The PDK used here is ASAP7 with modified .lib files: the timing, capacitance and power values were changed, while the .lef, .gds and wire RC files are unchanged. All results below are for the modified .lib, and differ from what the original PDK gives.

**src/rtl/msk_unshare_pkg.sv**
```systemverilog
// msk_unshare_pkg
// Shared definitions for the sequential share-recombination receiver.
//   - state_e      : controller state encoding (IDLE=0, ACCUM=1, OUT=2)
//   - cnt_width()  : width of the share counter for a given share count
//   - share_idx()  : position of share i of bit j in the bit-sliced bus
package msk_unshare_pkg;

  typedef enum logic [1:0] {
    ST_IDLE  = 2'd0,
    ST_ACCUM = 2'd1,
    ST_OUT   = 2'd2
  } state_e;

  // Counter only has to reach d-1, so $clog2(d) bits are enough.
  function automatic int cnt_width(input int d);
    return $clog2(d);
  endfunction

  // Bit-sliced layout: all d shares of bit j sit next to each other.
  function automatic int share_idx(input int bit_j, input int share_i, input int d);
    return bit_j * d + share_i;
  endfunction

endpackage

```
**src/rtl/msk_unshare_ctrl.sv**
```systemverilog
// msk_unshare_ctrl
// Controller for msk_unshare_seq: FSM, share counter, handshake outputs.
// Ports:
//   clk, rst        : clock, asynchronous active-high reset
//   in_valid        : sharing offered by the source
//   out_ready       : sink accepts the recombined word
//   in_ready        : a sharing can be accepted this cycle
//   out_valid       : recombined word is presented
//   busy            : controller is in ACCUM or OUT
//   load            : acceptance edge (register shares, seed accumulator)
//   fold            : fold share[cnt] into the accumulator at this edge
//   last_fold       : the share being folded is share d-1
//   out_fire        : output handshake completes at this edge
//   cnt             : index of the share to fold next
//   state_o         : current FSM state (debug)
//
// Handshake: a transfer happens on a rising edge where valid and ready are
// both 1. in_ready/out_valid never depend combinationally on in_valid or
// out_ready, and out_valid, once raised, stays up until the handshake.
module msk_unshare_ctrl
  import msk_unshare_pkg::*;
#(
  parameter int D  = 2,
  parameter int CW = cnt_width(D)
) (
  input  logic          clk,
  input  logic          rst,
  input  logic          in_valid,
  input  logic          out_ready,
  output logic          in_ready,
  output logic          out_valid,
  output logic          busy,
  output logic          load,
  output logic          fold,
  output logic          last_fold,
  output logic          out_fire,
  output logic [CW-1:0] cnt,
  output logic [1:0]    state_o
);

  state_e        state_q, state_d;
  logic [CW-1:0] cnt_q, cnt_d;
  // Holds in_ready low for the first cycle after reset is released.
  logic          rdy_en_q, rdy_en_d;

  assign rdy_en_d = 1'b1;

  always_ff @(posedge clk or posedge rst) begin
    if (rst) begin
      state_q  <= ST_IDLE;
      cnt_q    <= '0;
      rdy_en_q <= 1'b0;
    end else begin
      state_q  <= state_d;
      cnt_q    <= cnt_d;
      rdy_en_q <= rdy_en_d;
    end
  end

  always_comb begin
    state_d   = state_q;
    cnt_d     = cnt_q;
    in_ready  = 1'b0;
    out_valid = 1'b0;
    busy      = 1'b0;
    load      = 1'b0;
    fold      = 1'b0;
    last_fold = 1'b0;
    out_fire  = 1'b0;
    case (state_q)
      ST_IDLE: begin
        in_ready = rdy_en_q;
        if (in_valid && rdy_en_q) begin
          load    = 1'b1;
          cnt_d   = CW'(1);
          state_d = ST_ACCUM;
        end
      end
      ST_ACCUM: begin
        busy = 1'b1;
        fold = 1'b1;
        if (cnt_q == CW'(D - 1)) begin
          // Counter holds at d-1; it is reloaded on the next acceptance.
          last_fold = 1'b1;
          state_d   = ST_OUT;
        end else begin
          cnt_d = cnt_q + CW'(1);
        end
      end
      ST_OUT: begin
        busy      = 1'b1;
        out_valid = 1'b1;
        if (out_ready) begin
          out_fire = 1'b1;
          state_d  = ST_IDLE;
        end
      end
      default: state_d = ST_IDLE;
    endcase
  end

  assign cnt     = cnt_q;
  assign state_o = state_q;

endmodule

```
**src/rtl/msk_unshare_seq.sv**
```systemverilog
// msk_unshare_seq
// Sequential unmasking receiver: accepts one d-share, nbits-wide sharing
// (bit-sliced, share i of bit j at index j*d+i), folds one share per cycle
// into an accumulator and presents the plaintext on a valid/ready output.
// Ports:
//   clk, rst   : clock, asynchronous active-high reset
//   in_valid   : sharing offered on in_shares
//   in_ready   : block can accept a sharing this cycle
//   in_shares  : d*nbits bit-sliced sharing, sampled only at acceptance
//   out_valid  : out_data holds a recombined word
//   out_ready  : sink accepts out_data this cycle
//   out_data   : unmasked word (XOR of all shares per bit)
//   busy       : high while recombining or presenting a word
// Build option:
//   MSK_UNSHARE_WIPE_EN : clear the share register when the last share has
//   been folded, and clear accumulator/out_data at the output handshake.
//   Without it the registers keep their last contents. Timing is identical.
module msk_unshare_seq
  import msk_unshare_pkg::*;
#(
  parameter int d     = 2,
  parameter int nbits = 8
) (
  input  logic               clk,
  input  logic               rst,
  input  logic               in_valid,
  output logic               in_ready,
  input  logic [d*nbits-1:0] in_shares,
  output logic               out_valid,
  input  logic               out_ready,
  output logic [nbits-1:0]   out_data,
  output logic               busy
);

  localparam int CW = cnt_width(d);

  logic          load;
  logic          fold;
  logic          last_fold;
  logic          out_fire;
  logic [CW-1:0] cnt;
  logic [1:0]    dbg_state;

  msk_unshare_ctrl #(
    .D  (d),
    .CW (CW)
  ) u_ctrl (
    .clk       (clk),
    .rst       (rst),
    .in_valid  (in_valid),
    .out_ready (out_ready),
    .in_ready  (in_ready),
    .out_valid (out_valid),
    .busy      (busy),
    .load      (load),
    .fold      (fold),
    .last_fold (last_fold),
    .out_fire  (out_fire),
    .cnt       (cnt),
    .state_o   (dbg_state)
  );

  logic [d*nbits-1:0] share_q, share_d;
  logic [nbits-1:0]   acc_q, acc_d;
  logic [nbits-1:0]   share0;
  logic [nbits-1:0]   share_sel;

  // Share 0 of every bit seeds the accumulator; share[cnt] is the single
  // share XORed in per cycle, so no path combines more than two shares.
  always_comb begin
    share0    = '0;
    share_sel = '0;
    for (int j = 0; j < nbits; j++) begin
      share0[j]    = in_shares[share_idx(j, 0, d)];
      share_sel[j] = share_q[share_idx(j, int'(cnt), d)];
    end
  end

  always_comb begin
    share_d = share_q;
    acc_d   = acc_q;
    if (load) begin
      share_d = in_shares;
      acc_d   = share0;
    end else if (fold) begin
      acc_d = acc_q ^ share_sel;
`ifdef MSK_UNSHARE_WIPE_EN
      if (last_fold) begin
        share_d = '0;
      end
`endif
    end
`ifdef MSK_UNSHARE_WIPE_EN
    else if (out_fire) begin
      acc_d = '0;
    end
`endif
  end

  always_ff @(posedge clk or posedge rst) begin
    if (rst) begin
      share_q <= '0;
      acc_q   <= '0;
    end else begin
      share_q <= share_d;
      acc_q   <= acc_d;
    end
  end

  assign out_data = acc_q;

  // Observed only hierarchically or by the wipe logic.
  logic unused_sigs;
  assign unused_sigs = ^{dbg_state, last_fold, out_fire};

endmodule

```
**config.mk**
```make
export PLATFORM = asap7
export DESIGN_NAME = msk_unshare_seq
export DESIGN_NICKNAME = d
export VERILOG_FILES = /design/src/rtl/msk_unshare_pkg.sv /design/src/rtl/msk_unshare_ctrl.sv /design/src/rtl/msk_unshare_seq.sv
export SDC_FILE = /design/constraint.sdc
export NUM_CORES = 1
export LEC_CHECK = 0
export BUFFER_PORTS_ARGS = -buffer_cell BUFx4_ASAP7_75t_R
export CAP_MARGIN = 20
export CELL_PAD_IN_SITES_DETAIL_PLACEMENT = 2
export CELL_PAD_IN_SITES_GLOBAL_PLACEMENT = 2
export CORE_MARGIN = 1.5
export CORE_UTILIZATION = 37
export CORNER = TC
export CTS_CLUSTER_DIAMETER = 25
export DETAILED_ROUTE_END_ITERATION = 6
export PLACE_DENSITY_LB_ADDON = 0.1
export SYNTH_ARGS = -nofsm -noshare
export SYNTH_HDL_FRONTEND = slang
export SYNTH_SLANG_ARGS = --single-unit
export TC_NLDM_LIB_FILES = /design/modified/asap7sc7p5t_AO_RVT_TT_nldm_211120.lib /design/modified/asap7sc7p5t_INVBUF_RVT_TT_nldm_220122.lib /design/modified/asap7sc7p5t_OA_RVT_TT_nldm_211120.lib /design/modified/asap7sc7p5t_SIMPLE_RVT_TT_nldm_211120.lib /design/modified/asap7sc7p5t_SEQ_RVT_TT_nldm_220123.lib
```
**constraint.sdc**
```tcl
# times in ps, capacitances in fF
create_clock -name clk -period 220 [get_ports clk]
set_input_delay 44 -clock clk [delete_from_list [all_inputs] [get_ports clk]]
set_output_delay 44 -clock clk [all_outputs]
set_load 2 [all_outputs]
```
**asap7_excerpts/config.mk**
```make
# Excerpt of asap7/config.mk
# A value set with ?= is a default, which the design's own settings replace.
export DONT_USE_CELLS          = *x1p*_ASAP7* *xp*_ASAP7*
export DONT_USE_CELLS          += SDF* ICG*
export IO_PLACER_H             ?= M4
export IO_PLACER_V             ?= M5
export MIN_ROUTING_LAYER       ?= M2
export MIN_CLK_ROUTING_LAYER   ?= M4
export MAX_ROUTING_LAYER       ?= M7
```
**asap7_excerpts/tech.lef**
```lef
# Excerpt of asap7/lef/asap7_tech_1x_201209.lef
LAYER M1
  TYPE ROUTING ;
  DIRECTION VERTICAL ;
  PITCH 0.036 ;
  WIDTH 0.018 ;
END M1
LAYER M2
  TYPE ROUTING ;
  DIRECTION HORIZONTAL ;
  WIDTH 0.018 ;
  PITCH 0.045 0.036 ;
END M2
LAYER M3
  TYPE ROUTING ;
  DIRECTION VERTICAL ;
  PITCH 0.036 ;
  WIDTH 0.018 ;
END M3
LAYER M4
  TYPE ROUTING ;
  DIRECTION HORIZONTAL ;
  PITCH 0.048 ;
  WIDTH 0.024 ;
END M4
LAYER M5
  TYPE ROUTING ;
  DIRECTION VERTICAL ;
  PITCH 0.048 ;
  WIDTH 0.024 ;
END M5
LAYER M6
  TYPE ROUTING ;
  DIRECTION HORIZONTAL ;
  PITCH 0.064 ;
  WIDTH 0.032 ;
END M6
LAYER M7
  TYPE ROUTING ;
  DIRECTION VERTICAL ;
  PITCH 0.064 ;
  WIDTH 0.032 ;
  TYPE ROUTING ;
  DIRECTION VERTICAL ;
END M7
# Excerpt of asap7/lef/asap7sc7p5t_28_R_1x_220121a.lef
SITE asap7sc7p5t
  CLASS CORE ;
  SIZE 0.054 BY 0.270 ;
END asap7sc7p5t
```
**asap7_excerpts/setRC.tcl**
```tcl
# Excerpt of asap7/setRC.tcl
# Resistance in kohm and capacitance in fF, per um of wire. Final timing uses extracted values instead.
set_layer_rc -layer M2 -resistance 4.62311E-02 -capacitance 1.84542E-01
set_layer_rc -layer M3 -resistance 3.63251E-02 -capacitance 1.53955E-01
set_layer_rc -layer M4 -resistance 2.03083E-02 -capacitance 1.89434E-01
set_layer_rc -layer M5 -resistance 1.93005E-02 -capacitance 1.71593E-01
set_layer_rc -layer M6 -resistance 1.18619E-02 -capacitance 1.76146E-01
set_layer_rc -layer M7 -resistance 1.25311E-02 -capacitance 1.47030E-01
set_wire_rc -signal -resistance 3.23151E-02 -capacitance 1.73323E-01
set_wire_rc -clock -resistance 5.13971E-02 -capacitance 1.44549E-01
```
**asap7_excerpts/modified/cells.lib**
```liberty
/* modified .lib: these are not the original PDK's values */
/* Excerpt of the modified library that the flow read. Cells: for some kinds of gate, the type with
   the most total area after synthesis (run 1). It also covers part of the worst setup path after
   layout (run 1). Delay tables are given for some arcs of that path, cut to the rows and columns
   near its slews and loads. Further tables are examples, with their first few index points only.
   Units and nominal conditions, the same in each file, are given once. Everything else is left out.
   */
/* /design/modified/asap7sc7p5t_AO_RVT_TT_nldm_211120.lib (modified) */
library (asap7sc7p5t_AO_RVT_TT_nldm_211120) {
  delay_model : table_lookup;
  capacitive_load_unit (1,ff);
  leakage_power_unit : "1pW";
  time_unit : "1ps";
  voltage_unit : "1V";
  nom_voltage : 0.7;
  lu_table_template (delay_template_7x7_x1) {
    variable_1 : input_net_transition;
    variable_2 : total_output_net_capacitance;
  }
  power_lut_template (power_template_7x7_x1) {
    variable_1 : input_transition_time;
    variable_2 : total_output_net_capacitance;
  }
  cell (AO211x2_ASAP7_75t_R) {
    area : 0.23328;
    leakage_power () {
      value : 300.424;
    }
    pin (Y) {
      direction : output;
      function : "(A1 * A2) + (B) + (C)";
      timing () {
        related_pin : "A1";
        timing_sense : positive_unate;
        timing_type : combinational;
        cell_rise (delay_template_7x7_x1) {
          index_1 ("5, 10");
          index_2 ("1.44, 2.88, 5.76");
          values ( \
            "18.452, 21.1069, 25.631", \
            "19.3884, 22.0588, 26.5841" \
          );
        }
      }
      internal_power () {
        related_pin : "C";
        when : "(!A1 * !A2 * !B)";
        rise_power (power_template_7x7_x1) {
          index_1 ("5, 10");
          index_2 ("1.44, 2.88");
          values ( \
            "0.150187, 0.15815", \
            "0.142841, 0.150582" \
          );
        }
      }
    }
    pin (A1) {
      direction : input;
      capacitance : 0.931792;
    }
    pin (A2) {
      direction : input;
      capacitance : 0.877962;
    }
    pin (B) {
      direction : input;
      capacitance : 0.844738;
    }
    pin (C) {
      direction : input;
      capacitance : 0.885665;
    }
  }
}
/* /design/modified/asap7sc7p5t_INVBUF_RVT_TT_nldm_220122.lib (modified) */
library (asap7sc7p5t_INVBUF_RVT_TT_nldm_211120) {
  lu_table_template (delay_template_7x7_x1) {
    variable_1 : input_net_transition;
    variable_2 : total_output_net_capacitance;
  }
  cell (BUFx2_ASAP7_75t_R) {
    area : 0.0729;
    leakage_power () {
      value : 154.161;
    }
    pin (Y) {
      direction : output;
      function : "A";
    }
    pin (A) {
      direction : input;
      capacitance : 0.598392;
    }
  }
  cell (BUFx6f_ASAP7_75t_R) {
    area : 0.1458;
    pin (Y) {
      direction : output;
      function : "A";
      timing () {
        related_pin : "A";
        timing_sense : positive_unate;
        timing_type : combinational;
        cell_fall (delay_template_7x7_x1) {
          index_1 ("5, 10");
          index_2 ("2.88, 5.76, 11.52");
          values ( \
            "14.4288, 16.4749, 19.8963", \
            "16.0941, 18.1419, 21.5703" \
          );
        }
      }
    }
    pin (A) {
      direction : input;
      capacitance : 1.34721;
    }
  }
  cell (INVx1_ASAP7_75t_R) {
    area : 0.04374;
    leakage_power () {
      value : 84.9236;
    }
    pin (Y) {
      direction : output;
      function : "!A";
      timing () {
        related_pin : "A";
        timing_sense : negative_unate;
        timing_type : combinational;
        cell_rise (delay_template_7x7_x1) {
          index_1 ("20, 40");
          index_2 ("1.44, 2.88");
          values ( \
            "12.5203, 17.355", \
            "16.9729, 23.1536" \
          );
        }
      }
    }
    pin (A) {
      direction : input;
      capacitance : 0.805906;
    }
  }
}
/* /design/modified/asap7sc7p5t_OA_RVT_TT_nldm_211120.lib (modified) */
library (asap7sc7p5t_OA_RVT_TT_nldm_211120) {
  lu_table_template (delay_template_7x7_x1) {
    variable_1 : input_net_transition;
    variable_2 : total_output_net_capacitance;
  }
  power_lut_template (power_template_7x7_x1) {
    variable_1 : input_transition_time;
    variable_2 : total_output_net_capacitance;
  }
  cell (OA21x2_ASAP7_75t_R) {
    area : 0.10206;
    leakage_power () {
      value : 298.741;
    }
    pin (Y) {
      direction : output;
      function : "(A1 * B) + (A2 * B)";
      timing () {
        related_pin : "A1";
        timing_sense : positive_unate;
        timing_type : combinational;
        cell_rise (delay_template_7x7_x1) {
          index_1 ("5, 10, 20");
          index_2 ("1.44, 2.88, 5.76");
          values ( \
            "15.5658, 18.2874, 23.0111", \
            "16.6882, 19.4079, 24.1258", \
            "19.1311, 21.8095, 26.5357" \
          );
        }
      }
      internal_power () {
        related_pin : "B";
        when : "(!A1 * A2)";
        rise_power (power_template_7x7_x1) {
          index_1 ("5, 10");
          index_2 ("1.44, 2.88");
          values ( \
            "0.188795, 0.197919", \
            "0.18477, 0.193619" \
          );
        }
      }
    }
    pin (A1) {
      direction : input;
      capacitance : 0.510309;
    }
    pin (A2) {
      direction : input;
      capacitance : 0.5381;
    }
    pin (B) {
      direction : input;
      capacitance : 0.526842;
    }
  }
}
/* /design/modified/asap7sc7p5t_SIMPLE_RVT_TT_nldm_211120.lib (modified) */
library (asap7sc7p5t_SIMPLE_RVT_TT_nldm_211120) {
  lu_table_template (delay_template_7x7_x1) {
    variable_1 : input_net_transition;
    variable_2 : total_output_net_capacitance;
  }
  cell (AND2x2_ASAP7_75t_R) {
    area : 0.08748;
    leakage_power () {
      value : 175.25;
    }
    pin (Y) {
      direction : output;
      function : "(A * B)";
      timing () {
        related_pin : "A";
        timing_sense : positive_unate;
        timing_type : combinational;
        cell_rise (delay_template_7x7_x1) {
          index_1 ("5, 10, 20");
          index_2 ("1.44, 2.88, 5.76");
          values ( \
            "14.3238, 16.9651, 21.5541", \
            "15.2166, 17.85, 22.4566", \
            "16.9183, 19.5471, 24.142" \
          );
        }
      }
    }
    pin (A) {
      direction : input;
      capacitance : 0.439827;
    }
    pin (B) {
      direction : input;
      capacitance : 0.478953;
    }
  }
  cell (NAND2x1_ASAP7_75t_R) {
    area : 0.08748;
    leakage_power () {
      value : 96.7096;
    }
    pin (Y) {
      direction : output;
      function : "(!A) + (!B)";
      timing () {
        related_pin : "A";
        timing_sense : negative_unate;
        timing_type : combinational;
        cell_rise (delay_template_7x7_x1) {
          index_1 ("5, 10");
          index_2 ("0.72, 1.44");
          values ( \
            "6.4338, 8.27161", \
            "7.49735, 9.39548" \
          );
        }
      }
    }
    pin (A) {
      direction : input;
      capacitance : 1.03969;
    }
    pin (B) {
      direction : input;
      capacitance : 1.03985;
    }
  }
  cell (NOR2x1_ASAP7_75t_R) {
    area : 0.08748;
    leakage_power () {
      value : 96.8341;
    }
    pin (Y) {
      direction : output;
      function : "(!A * !B)";
      timing () {
        related_pin : "A";
        timing_sense : negative_unate;
        timing_type : combinational;
        cell_fall (delay_template_7x7_x1) {
          index_1 ("10, 20, 40, 80");
          index_2 ("0.72, 1.44, 2.88");
          values ( \
            "8.17393, 10.1005, 13.8177", \
            "10.6556, 12.8129, 16.6118", \
            "14.1252, 17.1521, 21.8907", \
            "19.0994, 22.9386, 29.4828" \
          );
        }
      }
    }
    pin (A) {
      direction : input;
      capacitance : 1.24169;
    }
    pin (B) {
      direction : input;
      capacitance : 1.2613;
    }
  }
  cell (OR2x2_ASAP7_75t_R) {
    area : 0.08748;
    leakage_power () {
      value : 141.175;
    }
    pin (Y) {
      direction : output;
      function : "(A) + (B)";
      timing () {
        related_pin : "A";
        timing_sense : positive_unate;
        timing_type : combinational;
        cell_fall (delay_template_7x7_x1) {
          index_1 ("10, 20, 40");
          index_2 ("1.44, 2.88");
          values ( \
            "14.5532, 16.5731", \
            "16.0889, 18.11", \
            "18.831, 20.8691" \
          );
        }
      }
    }
    pin (A) {
      direction : input;
      capacitance : 0.552322;
    }
    pin (B) {
      direction : input;
      capacitance : 0.567633;
    }
  }
  cell (TIEHIx1_ASAP7_75t_R) {
    area : 0.04374;
    leakage_power () {
      value : 0.89437;
    }
    pin (H) {
      direction : output;
      function : "1";
    }
  }
}
/* /design/modified/asap7sc7p5t_SEQ_RVT_TT_nldm_220123.lib (modified) */
library (asap7sc7p5t_SEQ_RVT_TT_nldm_220123) {
  lu_table_template (delay_template_7x7) {
    variable_1 : input_net_transition;
    variable_2 : total_output_net_capacitance;
  }
  power_lut_template (passive_power_template_7x1) {
    variable_1 : input_transition_time;
  }
  cell (DFFASRHQNx1_ASAP7_75t_R) {
    area : 0.37908;
    leakage_power () {
      value : 453.031;
    }
    pin (QN) {
      direction : output;
      function : "IQN";
      timing () {
        related_pin : "CLK";
        timing_sense : non_unate;
        timing_type : rising_edge;
        cell_fall (delay_template_7x7) {
          index_1 ("20, 40, 80");
          index_2 ("1.44, 2.88, 5.76");
          values ( \
            "56.8952, 65.0756, 77.1639", \
            "61.9937, 70.1765, 82.2685", \
            "69.3901, 77.5752, 89.6705" \
          );
        }
      }
    }
    pin (CLK) {
      direction : input;
      capacitance : 0.476786;
      internal_power () {
        when : "(!D * !RESETN * !SETN * !QN)";
        rise_power (passive_power_template_7x1) {
          index_1 ("5, 10");
          values ( \
            "0.213611, 0.211286" \
          );
        }
      }
    }
    pin (D) {
      direction : input;
      capacitance : 0.578529;
    }
    pin (RESETN) {
      direction : input;
      capacitance : 0.761984;
    }
    pin (SETN) {
      direction : input;
      capacitance : 1.11183;
    }
    ff (IQN,IQNN) {
      clear : "!SETN";
      clocked_on : "CLK";
      next_state : "!D";
      preset : "!RESETN";
    }
  }
}
```
# results with the modified .lib
* Cells and area after synthesis (run 1), for the excerpt's cell types *
instances and area
  cell type                     count  area of all instances (um^2)
  DFFASRHQNx1                   28     10.614
  AO211x2                       8      1.866
  OA21x2                        17     1.735
  INVx1                         22     0.962
  OR2x2                         10     0.875
  AND2x2                        9      0.787
  NAND2x1                       9      0.787
  NOR2x1                        3      0.262
  BUFx2                         3      0.219
  BUFx6f                        1      0.146
  TIEHIx1                       1      0.044
  types not in the excerpt (8)  31     3.280
  all cells                     142    21.578

* Slew, load and delay along the final worst setup path (run 1) *
Extracted parasitics: loads include the wires, and delays are computed at the effective capacitance, not at the whole load.

start of the path
  path type = register to output
  launch clock arrival = 48.2 ps

arc by arc
  cell type    timing arc  transitions   input wire delay (ps)  input transition (ps)  output load (fF)  arc delay (ps)
  DFFASRHQNx1  CLK -> QN   rise -> fall  0.0                    44.4                   2.69              69.7
  INVx1        A -> Y      fall -> rise  0.3                    33.6                   2.51              19.7
  NOR2x1       A -> Y      rise -> fall  0.2                    24.6                   1.48              13.9
  OR2x2        A -> Y      fall -> fall  0.1                    16.4                   1.43              15.5
  BUFx6f       A -> Y      fall -> fall  0.1                    6.6                    2.24              14.4

end of the path
  arrival = 182.5 ps
  data required time = 176.0 ps
  path slack = -6.5 ps

# results with the modified .lib
==> impl_results.html, run 1 <==
<table>
<tr><th>Metric</th><th>Value</th></tr>
<tr><th colspan="2">Outcome</th></tr>
<tr><td>Run status</td><td>finished, violations left</td></tr>
<tr><td>Failing checks</td><td>setup timing</td></tr>
<tr><th colspan="2">Timing</th></tr>
<tr><td>Max-slew violation count</td><td>0</td></tr>
<tr><td>Unrepaired setup endpoints after global routing</td><td>true</td></tr>
<tr><td>Worst slew margin relative to its limit</td><td>75.2%</td></tr>
<tr><td>Post-route minimum period</td><td>226 ps</td></tr>
<tr><td>Clock Skews</td><td>4.56 ps</td></tr>
<tr><td>Hold Vio Cnt, Final</td><td>0</td></tr>
<tr><td>Setup tns final</td><td>-9.93 ps</td></tr>
<tr><td>Number of failing setup endpoints in the final timing report</td><td>2</td></tr>
<tr><td>Post-route clock period utilization</td><td>103%</td></tr>
<tr><td>Fmax</td><td>4.42 GHz</td></tr>
<tr><td>Worst Hold Margin</td><td>8.77 ps</td></tr>
<tr><td>Slack of the critical path</td><td>-6.45 ps</td></tr>
<tr><td>Slew of the pin with the lowest slew margin</td><td>79.3 ps</td></tr>
<tr><th colspan="2">Run</th></tr>
<tr><td>Max-cap check violation count</td><td>0</td></tr>
<tr><th colspan="2">Drt</th></tr>
<tr><td>Antenna Violating Nets Remaining</td><td>0</td></tr>
<tr><td>Number of DRC markers after the initial detailed-route iteration</td><td>17</td></tr>
<tr><td>Routed wl M4</td><td>28 um</td></tr>
<tr><td>Number of design rule violations left after detail routing</td><td>0</td></tr>
<tr><td>Routed M2 length</td><td>168 um</td></tr>
<tr><td>Number of vias after detailed routing</td><td>1,532</td></tr>
<tr><td>Final wirelength</td><td>472 um</td></tr>
<tr><td>Via count normalized by instance count</td><td>5.92</td></tr>
<tr><td>Per-cell routed wire length</td><td>1.82 um</td></tr>
<tr><td>M3 Routed Length</td><td>252 um</td></tr>
<tr><td>1st-pass router iterations</td><td>2</td></tr>
<tr><th colspan="2">Pwr</th></tr>
<tr><td>Sum of internal, switching and leakage power</td><td>0.469 mW</td></tr>
<tr><td>Power density normalized to cell area</td><td>16,800 nW/um^2</td></tr>
<tr><td>Peak supply drop</td><td>3.16 mV</td></tr>
<tr><td>Leakage dissipation</td><td>26.7 nW</td></tr>
<tr><th colspan="2">Yosys</th></tr>
<tr><td>Yosys warning count</td><td>1</td></tr>
<tr><td>Mapped Cells</td><td>142</td></tr>
<tr><td>Cell area after technology mapping</td><td>21.6 sq um</td></tr>
<tr><td>Mapped Avg Cell Area</td><td>0.152 sq um</td></tr>
<tr><td>Netlist cell types</td><td>19</td></tr>
<tr><td>Flip-flop and latch count after synthesis</td><td>28</td></tr>
<tr><td>Share of the yosys chip area belonging to registers</td><td>49.2%</td></tr>
<tr><th colspan="2">Die</th></tr>
<tr><td>Core Rows</td><td>27</td></tr>
<tr><td>Total I/O pin count</td><td>31</td></tr>
<tr><td>Die ar.</td><td>113 sq um</td></tr>
<tr><td>Initial standard-cell utilization of the core</td><td>38.9%</td></tr>
<tr><td>Core Footprint</td><td>55.5 sq um</td></tr>
<tr><td>Die extent in y</td><td>10.6 um</td></tr>
<tr><td>Chip Width</td><td>10.6 um</td></tr>
<tr><th colspan="2">Critical path</th></tr>
<tr><td>Data arrival at the endpoint of the critical path</td><td>182 ps</td></tr>
<tr><td>Largest fanout of any net on the critical path</td><td>3</td></tr>
<tr><td>Kind of critical path</td><td>flop to primary output</td></tr>
<tr><td>Endpoint of the worst register-to-register path</td><td>out_data[2]$_DFFE_PP0P_</td></tr>
<tr><td>Reg2reg setup slack</td><td>13 ps</td></tr>
<tr><td>Worst R2R Path Depth</td><td>5</td></tr>
<tr><td>Endpoint kind of the worst setup timing path</td><td>primary output</td></tr>
<tr><td>Beginning of the worst register-to-register path</td><td>u_ctrl.state_o[0]$_DFFE_PP0P_</td></tr>
<tr><td>Startpoint class of the critical path</td><td>flop</td></tr>
<tr><td>Data required, critical path</td><td>176 ps</td></tr>
<tr><th colspan="2">Clock network</th></tr>
<tr><td>Root buffer cell</td><td>BUFx2_ASAP7_75t_R</td></tr>
<tr><td>Clock latency on the worst-skew pair</td><td>48 ps</td></tr>
<tr><td>Cts bufs inserted</td><td>3</td></tr>
<tr><td>Clock tree from TritonCTS</td><td>built</td></tr>
<tr><td># H-tree levels</td><td>1</td></tr>
<tr><td>CTS hold repair buffers</td><td>0</td></tr>
<tr><td>Clock Pin Slew Worst Setup and Hold Paths</td><td>44 ps</td></tr>
<tr><td>Buffer levels on the longest clock path</td><td>2</td></tr>
<tr><td>Num Clock Sinks</td><td>28</td></tr>
<tr><th colspan="2">Final layout</th></tr>
<tr><td>Antenna Diode Count</td><td>0</td></tr>
<tr><td>Share of layout cells above drive strength 1</td><td>42.4%</td></tr>
<tr><td>Design Area, Final</td><td>28.0 sq um</td></tr>
<tr><td>Layout area overhead</td><td>29.7%</td></tr>
<tr><td>Final layout net count</td><td>226</td></tr>
<tr><td>Most common library cell in the layout ignoring fill and taps</td><td>TIEHIx1_ASAP7_75t_R</td></tr>
<tr><td>Commonest cells after routing, fill and taps aside</td><td>29 x TIEHIx1_ASAP7_75t_R, 28 x BUFx4_ASAP7_75t_R, 28 x DFFASRHQNx1_ASAP7_75t_R, 22 x INVx1_ASAP7_75t_R, 17 x OA21x2_ASAP7_75t_R</td></tr>
<tr><th colspan="2">Worst hold path</th></tr>
<tr><td>Launch instance of the worst min-delay path</td><td>out_ready</td></tr>
<tr><td>Hold Path Cell Cnt</td><td>3</td></tr>
<tr><td>Hold crit path type</td><td>input pin to flop</td></tr>
<tr><td>Endpoint of the worst hold path</td><td>u_ctrl.state_o[1]$_DFFE_PP0P_</td></tr>
<tr><th colspan="2">Global route</th></tr>
<tr><td>Maximum number of pins on one net before global-route repair</td><td>41</td></tr>
<tr><td>Global-route wire length before repair</td><td>783 um</td></tr>
<tr><td>Overall routing resource usage</td><td>5.45%</td></tr>
<tr><td>Sum of overflow across all layers after global routing</td><td>0</td></tr>
<tr><td>Number of global-route vias before repair</td><td>1,606</td></tr>
<tr><th colspan="2">Placed design</th></tr>
<tr><td>HPWL after detailed placement</td><td>356 um</td></tr>
<tr><td>Post-Place Worst Slack</td><td>23.7 ps</td></tr>
<tr><td>Post-DP Area</td><td>27.2 sq um</td></tr>
<tr><td>Buffers added on ports</td><td>30</td></tr>
<tr><td>GPL Wtd Cong</td><td>0.524</td></tr>
</table>
flip-flops by register name (all words and copies together) (netlist names):
name and flops:
out_data 8, share_q 16, u_ctrl.cnt 1, u_ctrl.rdy_en_q 1, u_ctrl.state_o 2
worst max-delay path, stage by stage, from the launching register on:
cell	delay (ps)
DFFASRHQNx1_ASAP7_75t_R	70
INVx1_ASAP7_75t_R	20
NOR2x1_ASAP7_75t_R	14
OR2x2_ASAP7_75t_R	15
BUFx6f_ASAP7_75t_R	14
worst max-delay path by stage:
stage / startpoint / end / slack, ps / depth (start not counted)
global route: u_ctrl.state_o[1]$_DFFE_PP0P_ / busy / -16 / 4
finish: u_ctrl.state_o[1]$_DFFE_PP0P_ / busy / -6 / 4
CTS: u_ctrl.state_o[1]$_DFFE_PP0P_ / busy / -7 / 4
detailed placement: u_ctrl.state_o[0]$_DFFE_PP0P_ / out_data[1]$_DFFE_PP0P_ / 24 / 5
floorplan: u_ctrl.state_o[1]$_DFFE_PP0P_ / busy / 36 / 4
global placement: u_ctrl.state_o[0]$_DFFE_PP0P_ / out_data[1]$_DFFE_PP0P_ / 29 / 5
report_power, final:
group	switching (mW)	internal [mW]	total, mW
Combinational	0.106	0.108	0.214
Clock	0.0471	0.0224	0.0695
Sequential	0.0244	0.161	0.185
synthesized netlist by cell type:
cell | n | area (sq um)
AND4x1_ASAP7_75t_R | 1 | 0.102
AO32x1_ASAP7_75t_R | 8 | 0.933
OA21x2_ASAP7_75t_R | 17 | 1.74
DFFASRHQNx1_ASAP7_75t_R | 28 | 10.6
NOR2x1_ASAP7_75t_R | 3 | 0.262
OR2x2_ASAP7_75t_R | 10 | 0.875
BUFx2_ASAP7_75t_R | 3 | 0.219
AND2x2_ASAP7_75t_R | 9 | 0.787
TIEHIx1_ASAP7_75t_R | 1 | 0.0437
OR3x2_ASAP7_75t_R | 1 | 0.102
OAI21x1_ASAP7_75t_R | 8 | 0.933
AO21x1_ASAP7_75t_R | 9 | 0.787
BUFx6f_ASAP7_75t_R | 1 | 0.146
INVx1_ASAP7_75t_R | 22 | 0.962
NAND2x1_ASAP7_75t_R | 9 | 0.787
BUFx4f_ASAP7_75t_R | 1 | 0.117
BUFx3_ASAP7_75t_R | 2 | 0.175
AO211x2_ASAP7_75t_R | 8 | 1.87
AO22x1_ASAP7_75t_R | 1 | 0.131
through the flow:
| step | std cells | util (%) |
|---|---|---|
| 2_1_floorplan | 170 | - |
| 3_3_place_gp | 251 | 49.0 |
| 3_5_place_dp | 251 | 49.0 |
| 4_1_cts | 258 | 50.2 |
| 5_1_grt | 259 | 50.4 |
| 6_report | 259 | 50.4 |
per-layer routing:
| metal | global-route usage (%) | share of wire (%) | up-vias |
|---|---|---|---|
| M4 | 1.40 | 5.9 | 25 |
| M7 | 0 | 0 | - |
| M1 | - | - | 571 |
| M5 | 2.07 | 4.9 | 0 |
| M6 | 0 | 0 | 0 |
| M2 | 10.7 | 36 | 861 |
| M3 | 12.1 | 53 | 75 |
layout make-up:
cell class              count  area [sq um]
fillers                   385          27.5
flip-flops and latches     28          10.6
multi-input cells          84          9.30
repair buffers             38          3.88
well taps                  54          1.57
tie cells                  29          1.27
inverters                  22         0.962
clock buffers               4         0.394
cell families after synthesis:
family                 share of synthesized area, %
buffers and inverters                          7.50
AND/OR/NAND/NOR                                13.5
flip-flops                                     49.2
AO/OA/AOI/OAI                                  29.6
other                                         0.203
timing repair:
| action | 4_1_cts | 5_1_grt |
|---|---|---|
| pin swaps | 0 | 1 |
| endpoints found under the setup margin | 3 | 3 |
| setup buffers | 3 | 1 |
| resized for setup | 2 | 1 |
(Power assumes the default switching activity.)
==> run 2, diff against run 1 <==
Clock period 220 ps to 240 ps, I/O delays scaled along.
# results with the modified .lib
==> run 2 against run 1 <==
- the flow now finishes without violations
- via count fell by 2.5%
- die area did not move
- clock power down 20%
- first-iteration DRC count fell by 29%
- utilization decreased by 1.0 points
- critical path type unchanged
==> impl_results.html, run 2 (same netlist as run 1, synthesis figures left out) <==
<table>
<tr><th>Metric</th><th>Value</th></tr>
<tr><th colspan="2">Final layout</th></tr>
<tr><td>Share of layout cells above drive strength 1</td><td>41.3% (-1.1 points)</td></tr>
<tr><td>Most common library cell in the layout ignoring fill and taps</td><td>TIEHIx1_ASAP7_75t_R</td></tr>
<tr><td>Commonest cells after routing, fill and taps aside</td><td>29 x TIEHIx1_ASAP7_75t_R, 28 x BUFx4_ASAP7_75t_R, 28 x DFFASRHQNx1_ASAP7_75t_R, 22 x INVx1_ASAP7_75t_R, 17 x OA21x2_ASAP7_75t_R</td></tr>
<tr><td>Number of flip-flops in the largest register</td><td>16 (unchanged)</td></tr>
<tr><td>Final layout net count</td><td>222 (-1.8%)</td></tr>
<tr><td>Register ranked first by flip-flop count</td><td>share_q</td></tr>
<tr><td>Layout area overhead</td><td>27.2%</td></tr>
<tr><td>End-of-flow core utilization</td><td>49.4% (-1.0 points)</td></tr>
<tr><td>Antenna Diode Count</td><td>0 (unchanged)</td></tr>
<tr><th colspan="2">Placed design</th></tr>
<tr><td>HPWL after detailed placement</td><td>355 um (-0.11%)</td></tr>
<tr><td>Buffers added on ports</td><td>30 (unchanged)</td></tr>
<tr><td>GPL Wtd Cong</td><td>0.525 (+0.32%)</td></tr>
<tr><th colspan="2">Clock network</th></tr>
<tr><td>CTS hold repair buffers</td><td>0 (unchanged)</td></tr>
<tr><td># H-tree levels</td><td>1 (unchanged)</td></tr>
<tr><td>Cts bufs inserted</td><td>3 (unchanged)</td></tr>
<tr><td>Clock tree from TritonCTS</td><td>built</td></tr>
<tr><td>Clock Pin Slew Worst Setup and Hold Paths</td><td>47 ps (+3 ps)</td></tr>
<tr><td>Clock latency on the worst-skew pair</td><td>50 ps (about the same)</td></tr>
<tr><td>Buffer levels on the longest clock path</td><td>2 (unchanged)</td></tr>
<tr><td>Root buffer cell</td><td>BUFx2_ASAP7_75t_R</td></tr>
<tr><td>Num Clock Sinks</td><td>28 (unchanged)</td></tr>
<tr><th colspan="2">Critical path</th></tr>
<tr><td>Data required, critical path</td><td>192 ps (+16 ps)</td></tr>
<tr><td>Kind of critical path</td><td>flop to primary output</td></tr>
<tr><td>Endpoint kind of the worst setup timing path</td><td>primary output</td></tr>
<tr><td>Sum of buffers and inverters on the critical path</td><td>1 (-1)</td></tr>
<tr><td>Startpoint class of the critical path</td><td>flop</td></tr>
<tr><td>Gate family responsible for the most delay along the worst path</td><td>flip-flops</td></tr>
<tr><td>Data arrival at the endpoint of the critical path</td><td>183 ps (about the same)</td></tr>
<tr><td>Slowest stage delay, CP</td><td>79 ps (+9 ps)</td></tr>
<tr><td>Cells traversed along the worst timing path</td><td>AND2x2, OR2x2, BUFx4f</td></tr>
<tr><td>Cell at the slowest stage of the critical path</td><td>DFFASRHQNx1_ASAP7_75t_R</td></tr>
<tr><td>Largest fanout of any net on the critical path</td><td>5 (+2)</td></tr>
<tr><th colspan="2">Pwr</th></tr>
<tr><td>Power density normalized to cell area</td><td>15,300 nW/um^2 (-8.8%)</td></tr>
<tr><td>Leakage dissipation</td><td>25.6 nW (-4.2%)</td></tr>
<tr><td>Peak supply drop</td><td>2.96 mV (-6.3%)</td></tr>
<tr><th colspan="2">Timing</th></tr>
<tr><td>Number of failing setup endpoints in the final timing report</td><td>0 (-2)</td></tr>
<tr><td>Max-slew violation count</td><td>0 (unchanged)</td></tr>
<tr><td>Slew of the pin with the lowest slew margin</td><td>122 ps (+42.7 ps)</td></tr>
<tr><td>Hold Vio Cnt, Final</td><td>0 (unchanged)</td></tr>
<tr><td>Fmax</td><td>4.32 GHz</td></tr>
<tr><td>Setup tns final</td><td>0 ps (+9.93 ps)</td></tr>
<tr><td>Post-route minimum period</td><td>231 ps</td></tr>
<tr><td>Unrepaired setup endpoints after global routing</td><td>false</td></tr>
<tr><td>Clock Skews</td><td>6.17 ps (+1.62 ps)</td></tr>
<tr><td>Post-route clock period utilization</td><td>96.4%</td></tr>
<tr><td>Worst slew margin relative to its limit</td><td>61.9% (-13 points)</td></tr>
<tr><th colspan="2">Drt</th></tr>
<tr><td>1st-pass router iterations</td><td>2 (unchanged)</td></tr>
<tr><td>Antenna Violating Nets Remaining</td><td>0 (unchanged)</td></tr>
<tr><td>Number of vias after detailed routing</td><td>1,494 (-2.5%)</td></tr>
<tr><td>Per-cell routed wire length</td><td>1.88 um (+3.1%)</td></tr>
<tr><td>Number of design rule violations left after detail routing</td><td>0 (unchanged)</td></tr>
<tr><td>Via count normalized by instance count</td><td>5.86 (-0.95%)</td></tr>
<tr><td>Final wirelength</td><td>479 um (+1.5%)</td></tr>
<tr><td>Number of DRC markers after the initial detailed-route iteration</td><td>12 (-5)</td></tr>
<tr><th colspan="2">Worst hold path</th></tr>
<tr><td>Hold crit path type</td><td>input pin to flop</td></tr>
<tr><th colspan="2">Global route</th></tr>
<tr><td>Global-route wire length before repair</td><td>774 um (-1.1%)</td></tr>
<tr><td>Maximum number of pins on one net before global-route repair</td><td>41 (unchanged)</td></tr>
<tr><td>Sum of overflow across all layers after global routing</td><td>0 (unchanged)</td></tr>
<tr><td>Overall routing resource usage</td><td>5.44% (-0.013 points)</td></tr>
<tr><td>Number of global-route vias before repair</td><td>1,584 (-1.4%)</td></tr>
<tr><th colspan="2">Outcome</th></tr>
<tr><td>Run status</td><td>finished clean</td></tr>
<tr><th colspan="2">Die</th></tr>
<tr><td>Die ar.</td><td>113 sq um (unchanged)</td></tr>
<tr><td>Core Rows</td><td>27 (unchanged)</td></tr>
<tr><td>Chip Width</td><td>10.6 um (unchanged)</td></tr>
<tr><td>Core Footprint</td><td>55.5 sq um (unchanged)</td></tr>
<tr><td>Initial standard-cell utilization of the core</td><td>38.9% (unchanged)</td></tr>
<tr><td>Total I/O pin count</td><td>31 (unchanged)</td></tr>
<tr><td>Die extent in y</td><td>10.6 um (unchanged)</td></tr>
<tr><th colspan="2">Run</th></tr>
<tr><td>Max-cap check violation count</td><td>0 (unchanged)</td></tr>
</table>
run 2: cell count changes in the layout (fill, tap and decap cells not counted):
cell,previous run,this run
BUFx3_ASAP7_75t_R,7,4
BUFx6f_ASAP7_75t_R,2,0
BUFx4f_ASAP7_75t_R,1,2
BUFx8_ASAP7_75t_R,1,0
INVx2_ASAP7_75t_R,0,1
run 2: what timing repair did:
action                                  4_1_cts  5_1_grt
endpoints found under the setup margin        1        2
resized for setup                             0        2
setup buffers                                 1        0
pin swaps                                     0        0
run 2: metrics by stage:
stage | area [sq um] | cells | total power, mW | setup WS (ps) | hold slack, ps
after CTS | 27.4 | 255 | 0.423 | 0.523 | 9.60
after global placement | 27.0 | 250 | 0.363 | 35.4 | 56.2
after floorplan | 22.8 | 170 | 0.314 | 51.6 | 53.1
after detailed placement | 27.0 | 250 | 0.369 | 29.1 | 56.6
final | 27.4 | 255 | 0.420 | 8.65 | 11.1
after global routing | 27.4 | 255 | 0.438 | 2.15 | 8.29
run 2: worst reg2reg max path: cells and delay by family, from the launching register on:
family	cells	stage delay (ps)
AOI/OAI and AO/OA	2	68
DFF	1	65
and+or+nand+nor	2	59
buffers and inverters	1	23
run 2: cell type report:
cell class | count | area [sq um]
Fill cell | 369 | 28.1
Sequential cell | 28 | 10.6
Clock buffer | 3 | 0.219
Multi-Input combinational cell | 84 | 9.30
Tap cell | 54 | 1.57
Clock inverter | 1 | 0.0583
Tie cell | 29 | 1.27
Inverter | 22 | 0.962
Timing Repair Buffer | 34 | 3.44
run 2: routing by layer:
layer	wire (um)	vias up	global-route usage, %
M7	0	-	0
M6	0	0	0
M5	20	0	1.93
M4	26	23	1.68
M3	265	64	12.7
M2	167	844	9.83
M1	-	563	-
run 2: final timing paths:
path | start | endpoint | slack (ps) | cells after the start
worst max-delay path | u_ctrl.state_o[0]$_DFFE_PP0P_ | busy | 9 | 3
worst min-delay path | out_ready | u_ctrl.state_o[1]$_DFFE_PP0P_ | 11 | 3
worst max register to register | u_ctrl.state_o[1]$_DFFE_PP0P_ | out_data[5]$_DFFE_PP0P_ | 11 | 5
worst min register to register | share_q[15]$_DFFE_PP0P_ | share_q[15]$_DFFE_PP0P_ | 53 | 2
max in group asynchronous | rst | out_data[6]$_DFFE_PP0P_ | 185 | 3
min in group asynchronous | rst | share_q[5]$_DFFE_PP0P_ | 29 | 3
run 2: power breakdown:
part	total, mW	switching (mW)	internal (mW)
Combinational	0.194	0.0966	0.0974
Sequential	0.170	0.0224	0.148
Clock	0.0556	0.0448	0.0108
Total	0.420	0.164	0.256
==> run 3, diff against run 2 <==
Settings changed: MAX_ROUTING_LAYER set to M5.
# results with the modified .lib
==> run 3 against run 2 <==
- utilization grew 0.18 points
- non-clock buffer count is the same
- fmax grew 0.80%
- sequential cell count is the same
- via count grew 0.67%
- final area grew 0.37%
- clock power grew 16%
- critical endpoint unchanged
==> impl_results.html, run 3 (same netlist as run 1, synthesis figures left out) <==
<table>
<tr><th>Metric</th><th>Value</th></tr>
<tr><th colspan="2">Timing</th></tr>
<tr><td>Slack of the critical path</td><td>10.5 ps (+1.83 ps)</td></tr>
<tr><td>Slew of the pin with the lowest slew margin</td><td>134 ps (+11.9 ps)</td></tr>
<tr><td>Clock Skews</td><td>4.58 ps (-1.59 ps)</td></tr>
<tr><td>Max-slew violation count</td><td>0 (unchanged)</td></tr>
<tr><td>Unrepaired setup endpoints after global routing</td><td>false</td></tr>
<tr><td>Setup tns final</td><td>0 ps (unchanged)</td></tr>
<tr><td>Worst slew margin relative to its limit</td><td>58.2% (-3.7 points)</td></tr>
<tr><td>Post-route minimum period</td><td>230 ps (-1.83 ps)</td></tr>
<tr><td>Post-route clock period utilization</td><td>95.6% (-0.76 points)</td></tr>
<tr><td>Hold Vio Cnt, Final</td><td>0 (unchanged)</td></tr>
<tr><td>Number of failing setup endpoints in the final timing report</td><td>0 (unchanged)</td></tr>
<tr><td>Fmax</td><td>4.36 GHz (+0.80%)</td></tr>
<tr><th colspan="2">Final layout</th></tr>
<tr><td>Number of flip-flops in the largest register</td><td>16 (unchanged)</td></tr>
<tr><td>Commonest cells after routing, fill and taps aside</td><td>29 x BUFx4_ASAP7_75t_R, 29 x TIEHIx1_ASAP7_75t_R, 28 x DFFASRHQNx1_ASAP7_75t_R, 22 x INVx1_ASAP7_75t_R, 17 x OA21x2_ASAP7_75t_R</td></tr>
<tr><td>Antenna Diode Count</td><td>0 (unchanged)</td></tr>
<tr><td>Register ranked first by flip-flop count</td><td>share_q</td></tr>
<tr><td>Design Area, Final</td><td>27.5 sq um (+0.37%)</td></tr>
<tr><td>Share of layout cells above drive strength 1</td><td>41.3% (unchanged)</td></tr>
<tr><td>Layout area overhead</td><td>27.6%</td></tr>
<tr><td>Final layout net count</td><td>222 (unchanged)</td></tr>
<tr><th colspan="2">Critical path</th></tr>
<tr><td>Data arrival at the endpoint of the critical path</td><td>182 ps (-2 ps)</td></tr>
<tr><td>Kind of critical path</td><td>flop to primary output</td></tr>
<tr><td>Largest fanout of any net on the critical path</td><td>5 (unchanged)</td></tr>
<tr><td>Endpoint kind of the worst setup timing path</td><td>primary output</td></tr>
<tr><td>Data required, critical path</td><td>192 ps (about the same)</td></tr>
<tr><td>Startpoint class of the critical path</td><td>flop</td></tr>
<tr><th colspan="2">Pwr</th></tr>
<tr><td>Power density normalized to cell area</td><td>15,600 nW/um^2 (+1.9%)</td></tr>
<tr><td>Leakage dissipation</td><td>25.8 nW (+0.65%)</td></tr>
<tr><td>Sum of internal, switching and leakage power</td><td>0.429 mW (+2.3%)</td></tr>
<tr><td>Peak supply drop</td><td>3.35 mV (+13%)</td></tr>
<tr><th colspan="2">Drt</th></tr>
<tr><td>Routed wl M4</td><td>23 um (-12%)</td></tr>
<tr><td>Number of design rule violations left after detail routing</td><td>0 (unchanged)</td></tr>
<tr><td>Final wirelength</td><td>489 um (+2.1%)</td></tr>
<tr><td>Routed M2 length</td><td>177 um (+6.0%)</td></tr>
<tr><td>Via count normalized by instance count</td><td>5.90 (+0.67%)</td></tr>
<tr><td>Antenna Violating Nets Remaining</td><td>0 (unchanged)</td></tr>
<tr><td>Number of DRC markers after the initial detailed-route iteration</td><td>27 (+15)</td></tr>
<tr><td>M3 Routed Length</td><td>264 um (-0.38%)</td></tr>
<tr><td>Number of vias after detailed routing</td><td>1,504 (+0.67%)</td></tr>
<tr><td>1st-pass router iterations</td><td>2 (unchanged)</td></tr>
<tr><td>Per-cell routed wire length</td><td>1.92 um (+2.1%)</td></tr>
<tr><th colspan="2">Global route</th></tr>
<tr><td>Maximum number of pins on one net before global-route repair</td><td>41 (unchanged)</td></tr>
<tr><td>Sum of overflow across all layers after global routing</td><td>0 (unchanged)</td></tr>
<tr><td>M2 track demand over resource</td><td>10.4% (+0.60 points)</td></tr>
<tr><td>Global-route wire length before repair</td><td>764 um (-1.3%)</td></tr>
<tr><td>Number of global-route vias before repair</td><td>1,589 (+0.32%)</td></tr>
<tr><td>Overall routing resource usage</td><td>7.07% (+1.6 points)</td></tr>
<tr><td>Routing usage on M3</td><td>12.3% (-0.36 points)</td></tr>
<tr><td>Highest-utilization routing layer at the global route stage</td><td>M3</td></tr>
<tr><td>M4 Use GR</td><td>1.54% (-0.14 points)</td></tr>
<tr><th colspan="2">Die</th></tr>
<tr><td>Initial standard-cell utilization of the core</td><td>38.9% (unchanged)</td></tr>
<tr><td>Chip Width</td><td>10.6 um (unchanged)</td></tr>
<tr><td>Die extent in y</td><td>10.6 um (unchanged)</td></tr>
<tr><td>Core Rows</td><td>27 (unchanged)</td></tr>
<tr><td>Core Footprint</td><td>55.5 sq um (unchanged)</td></tr>
<tr><td>Die ar.</td><td>113 sq um (unchanged)</td></tr>
<tr><td>Total I/O pin count</td><td>31 (unchanged)</td></tr>
<tr><th colspan="2">Placed design</th></tr>
<tr><td>HPWL after detailed placement</td><td>357 um (+0.39%)</td></tr>
<tr><td>Buffers added on ports</td><td>30 (unchanged)</td></tr>
<tr><td>Post-Place Worst Slack</td><td>29.1 ps (+0.0820 ps)</td></tr>
<tr><td>Post-DP Area</td><td>27.0 sq um (unchanged)</td></tr>
<tr><td>GPL Wtd Cong</td><td>0.545 (+3.7%)</td></tr>
<tr><th colspan="2">Outcome</th></tr>
<tr><td>Run status</td><td>finished clean</td></tr>
<tr><th colspan="2">Clock network</th></tr>
<tr><td>CTS hold repair buffers</td><td>0 (unchanged)</td></tr>
<tr><td>Root buffer cell</td><td>BUFx2_ASAP7_75t_R</td></tr>
<tr><td>Num Clock Sinks</td><td>28 (unchanged)</td></tr>
<tr><td>Clock tree from TritonCTS</td><td>built</td></tr>
<tr><td>Clock Pin Slew Worst Setup and Hold Paths</td><td>46 ps (about the same)</td></tr>
<tr><td>Buffer levels on the longest clock path</td><td>2 (unchanged)</td></tr>
<tr><td>Clock latency on the worst-skew pair</td><td>49 ps (about the same)</td></tr>
<tr><td>Cts bufs inserted</td><td>3 (unchanged)</td></tr>
<tr><td># H-tree levels</td><td>1 (unchanged)</td></tr>
<tr><th colspan="2">Worst hold path</th></tr>
<tr><td>Hold crit path type</td><td>input pin to flop</td></tr>
<tr><th colspan="2">Run</th></tr>
<tr><td>Max-cap check violation count</td><td>0 (unchanged)</td></tr>
</table>
## run 3: changes by cell type in the layout (fill, tap and decap cells not counted), sizes merged
cell  previous run  this run
INV             23        22
BUF             37        38
## run 3: critical path, stage by stage, from the launching register on
cell and delay (ps):
DFFASRHQNx1_ASAP7_75t_R 77, AND2x2_ASAP7_75t_R 25, OR2x2_ASAP7_75t_R 14, BUFx4f_ASAP7_75t_R 16
## run 3: layout make-up
type | count | area, sq um
clock buffer | 4 | 0.394
fill | 362 | 28.0
inverter | 22 | 0.962
multi-input combinational | 84 | 9.30
sequential | 28 | 10.6
tap | 54 | 1.57
tie | 29 | 1.27
timing repair buffer | 34 | 3.43
## run 3: worst paths after layout
kind | startpoint | end | slack [ps] | cells after the start
max in group asynchronous | rst | u_ctrl.state_o[1]$_DFFE_PP0P_ | 186 | 3
setup reg to reg | u_ctrl.state_o[1]$_DFFE_PP0P_ | out_data[2]$_DFFE_PP0P_ | 11 | 5
min in group asynchronous | rst | share_q[3]$_DFFE_PP0P_ | 28 | 3
setup / recovery | u_ctrl.state_o[0]$_DFFE_PP0P_ | busy | 10 | 3
hold / removal | in_shares[7] | share_q[7]$_DFFE_PP0P_ | 13 | 2
hold reg to reg | share_q[13]$_DFFE_PP0P_ | share_q[13]$_DFFE_PP0P_ | 54 | 2
## run 3: routing by layer
layer	vias up	part of all wire, %
M7	-	0
M6	0	0
M5	0	4.7
M4	24	4.7
M3	54	54
M2	863	36
M1	563	-
## run 3: through the flow
stage	util [%]	std cells	hold WS (ps)
3_3_place_gp	48.7	250	56.2
6_report	49.6	255	12.5
5_1_grt	49.6	255	9.32
4_1_cts	49.6	255	10.8
3_5_place_dp	48.7	250	56.8
2_1_floorplan	-	170	53.1
## run 3: what timing repair did
| action | 4_1_cts | 5_1_grt |
|---|---|---|
| endpoints found under the setup margin | 1 | 1 |
| resized for setup | 0 | 1 |
| setup buffers | 1 | 0 |
| pin swaps | 0 | 1 |
## run 3: where the power goes
group | switching, mW | internal, mW
sequential | 0.0227 | 0.148
combinational | 0.0970 | 0.0974
clock | 0.0440 | 0.0206
total | 0.164 | 0.266
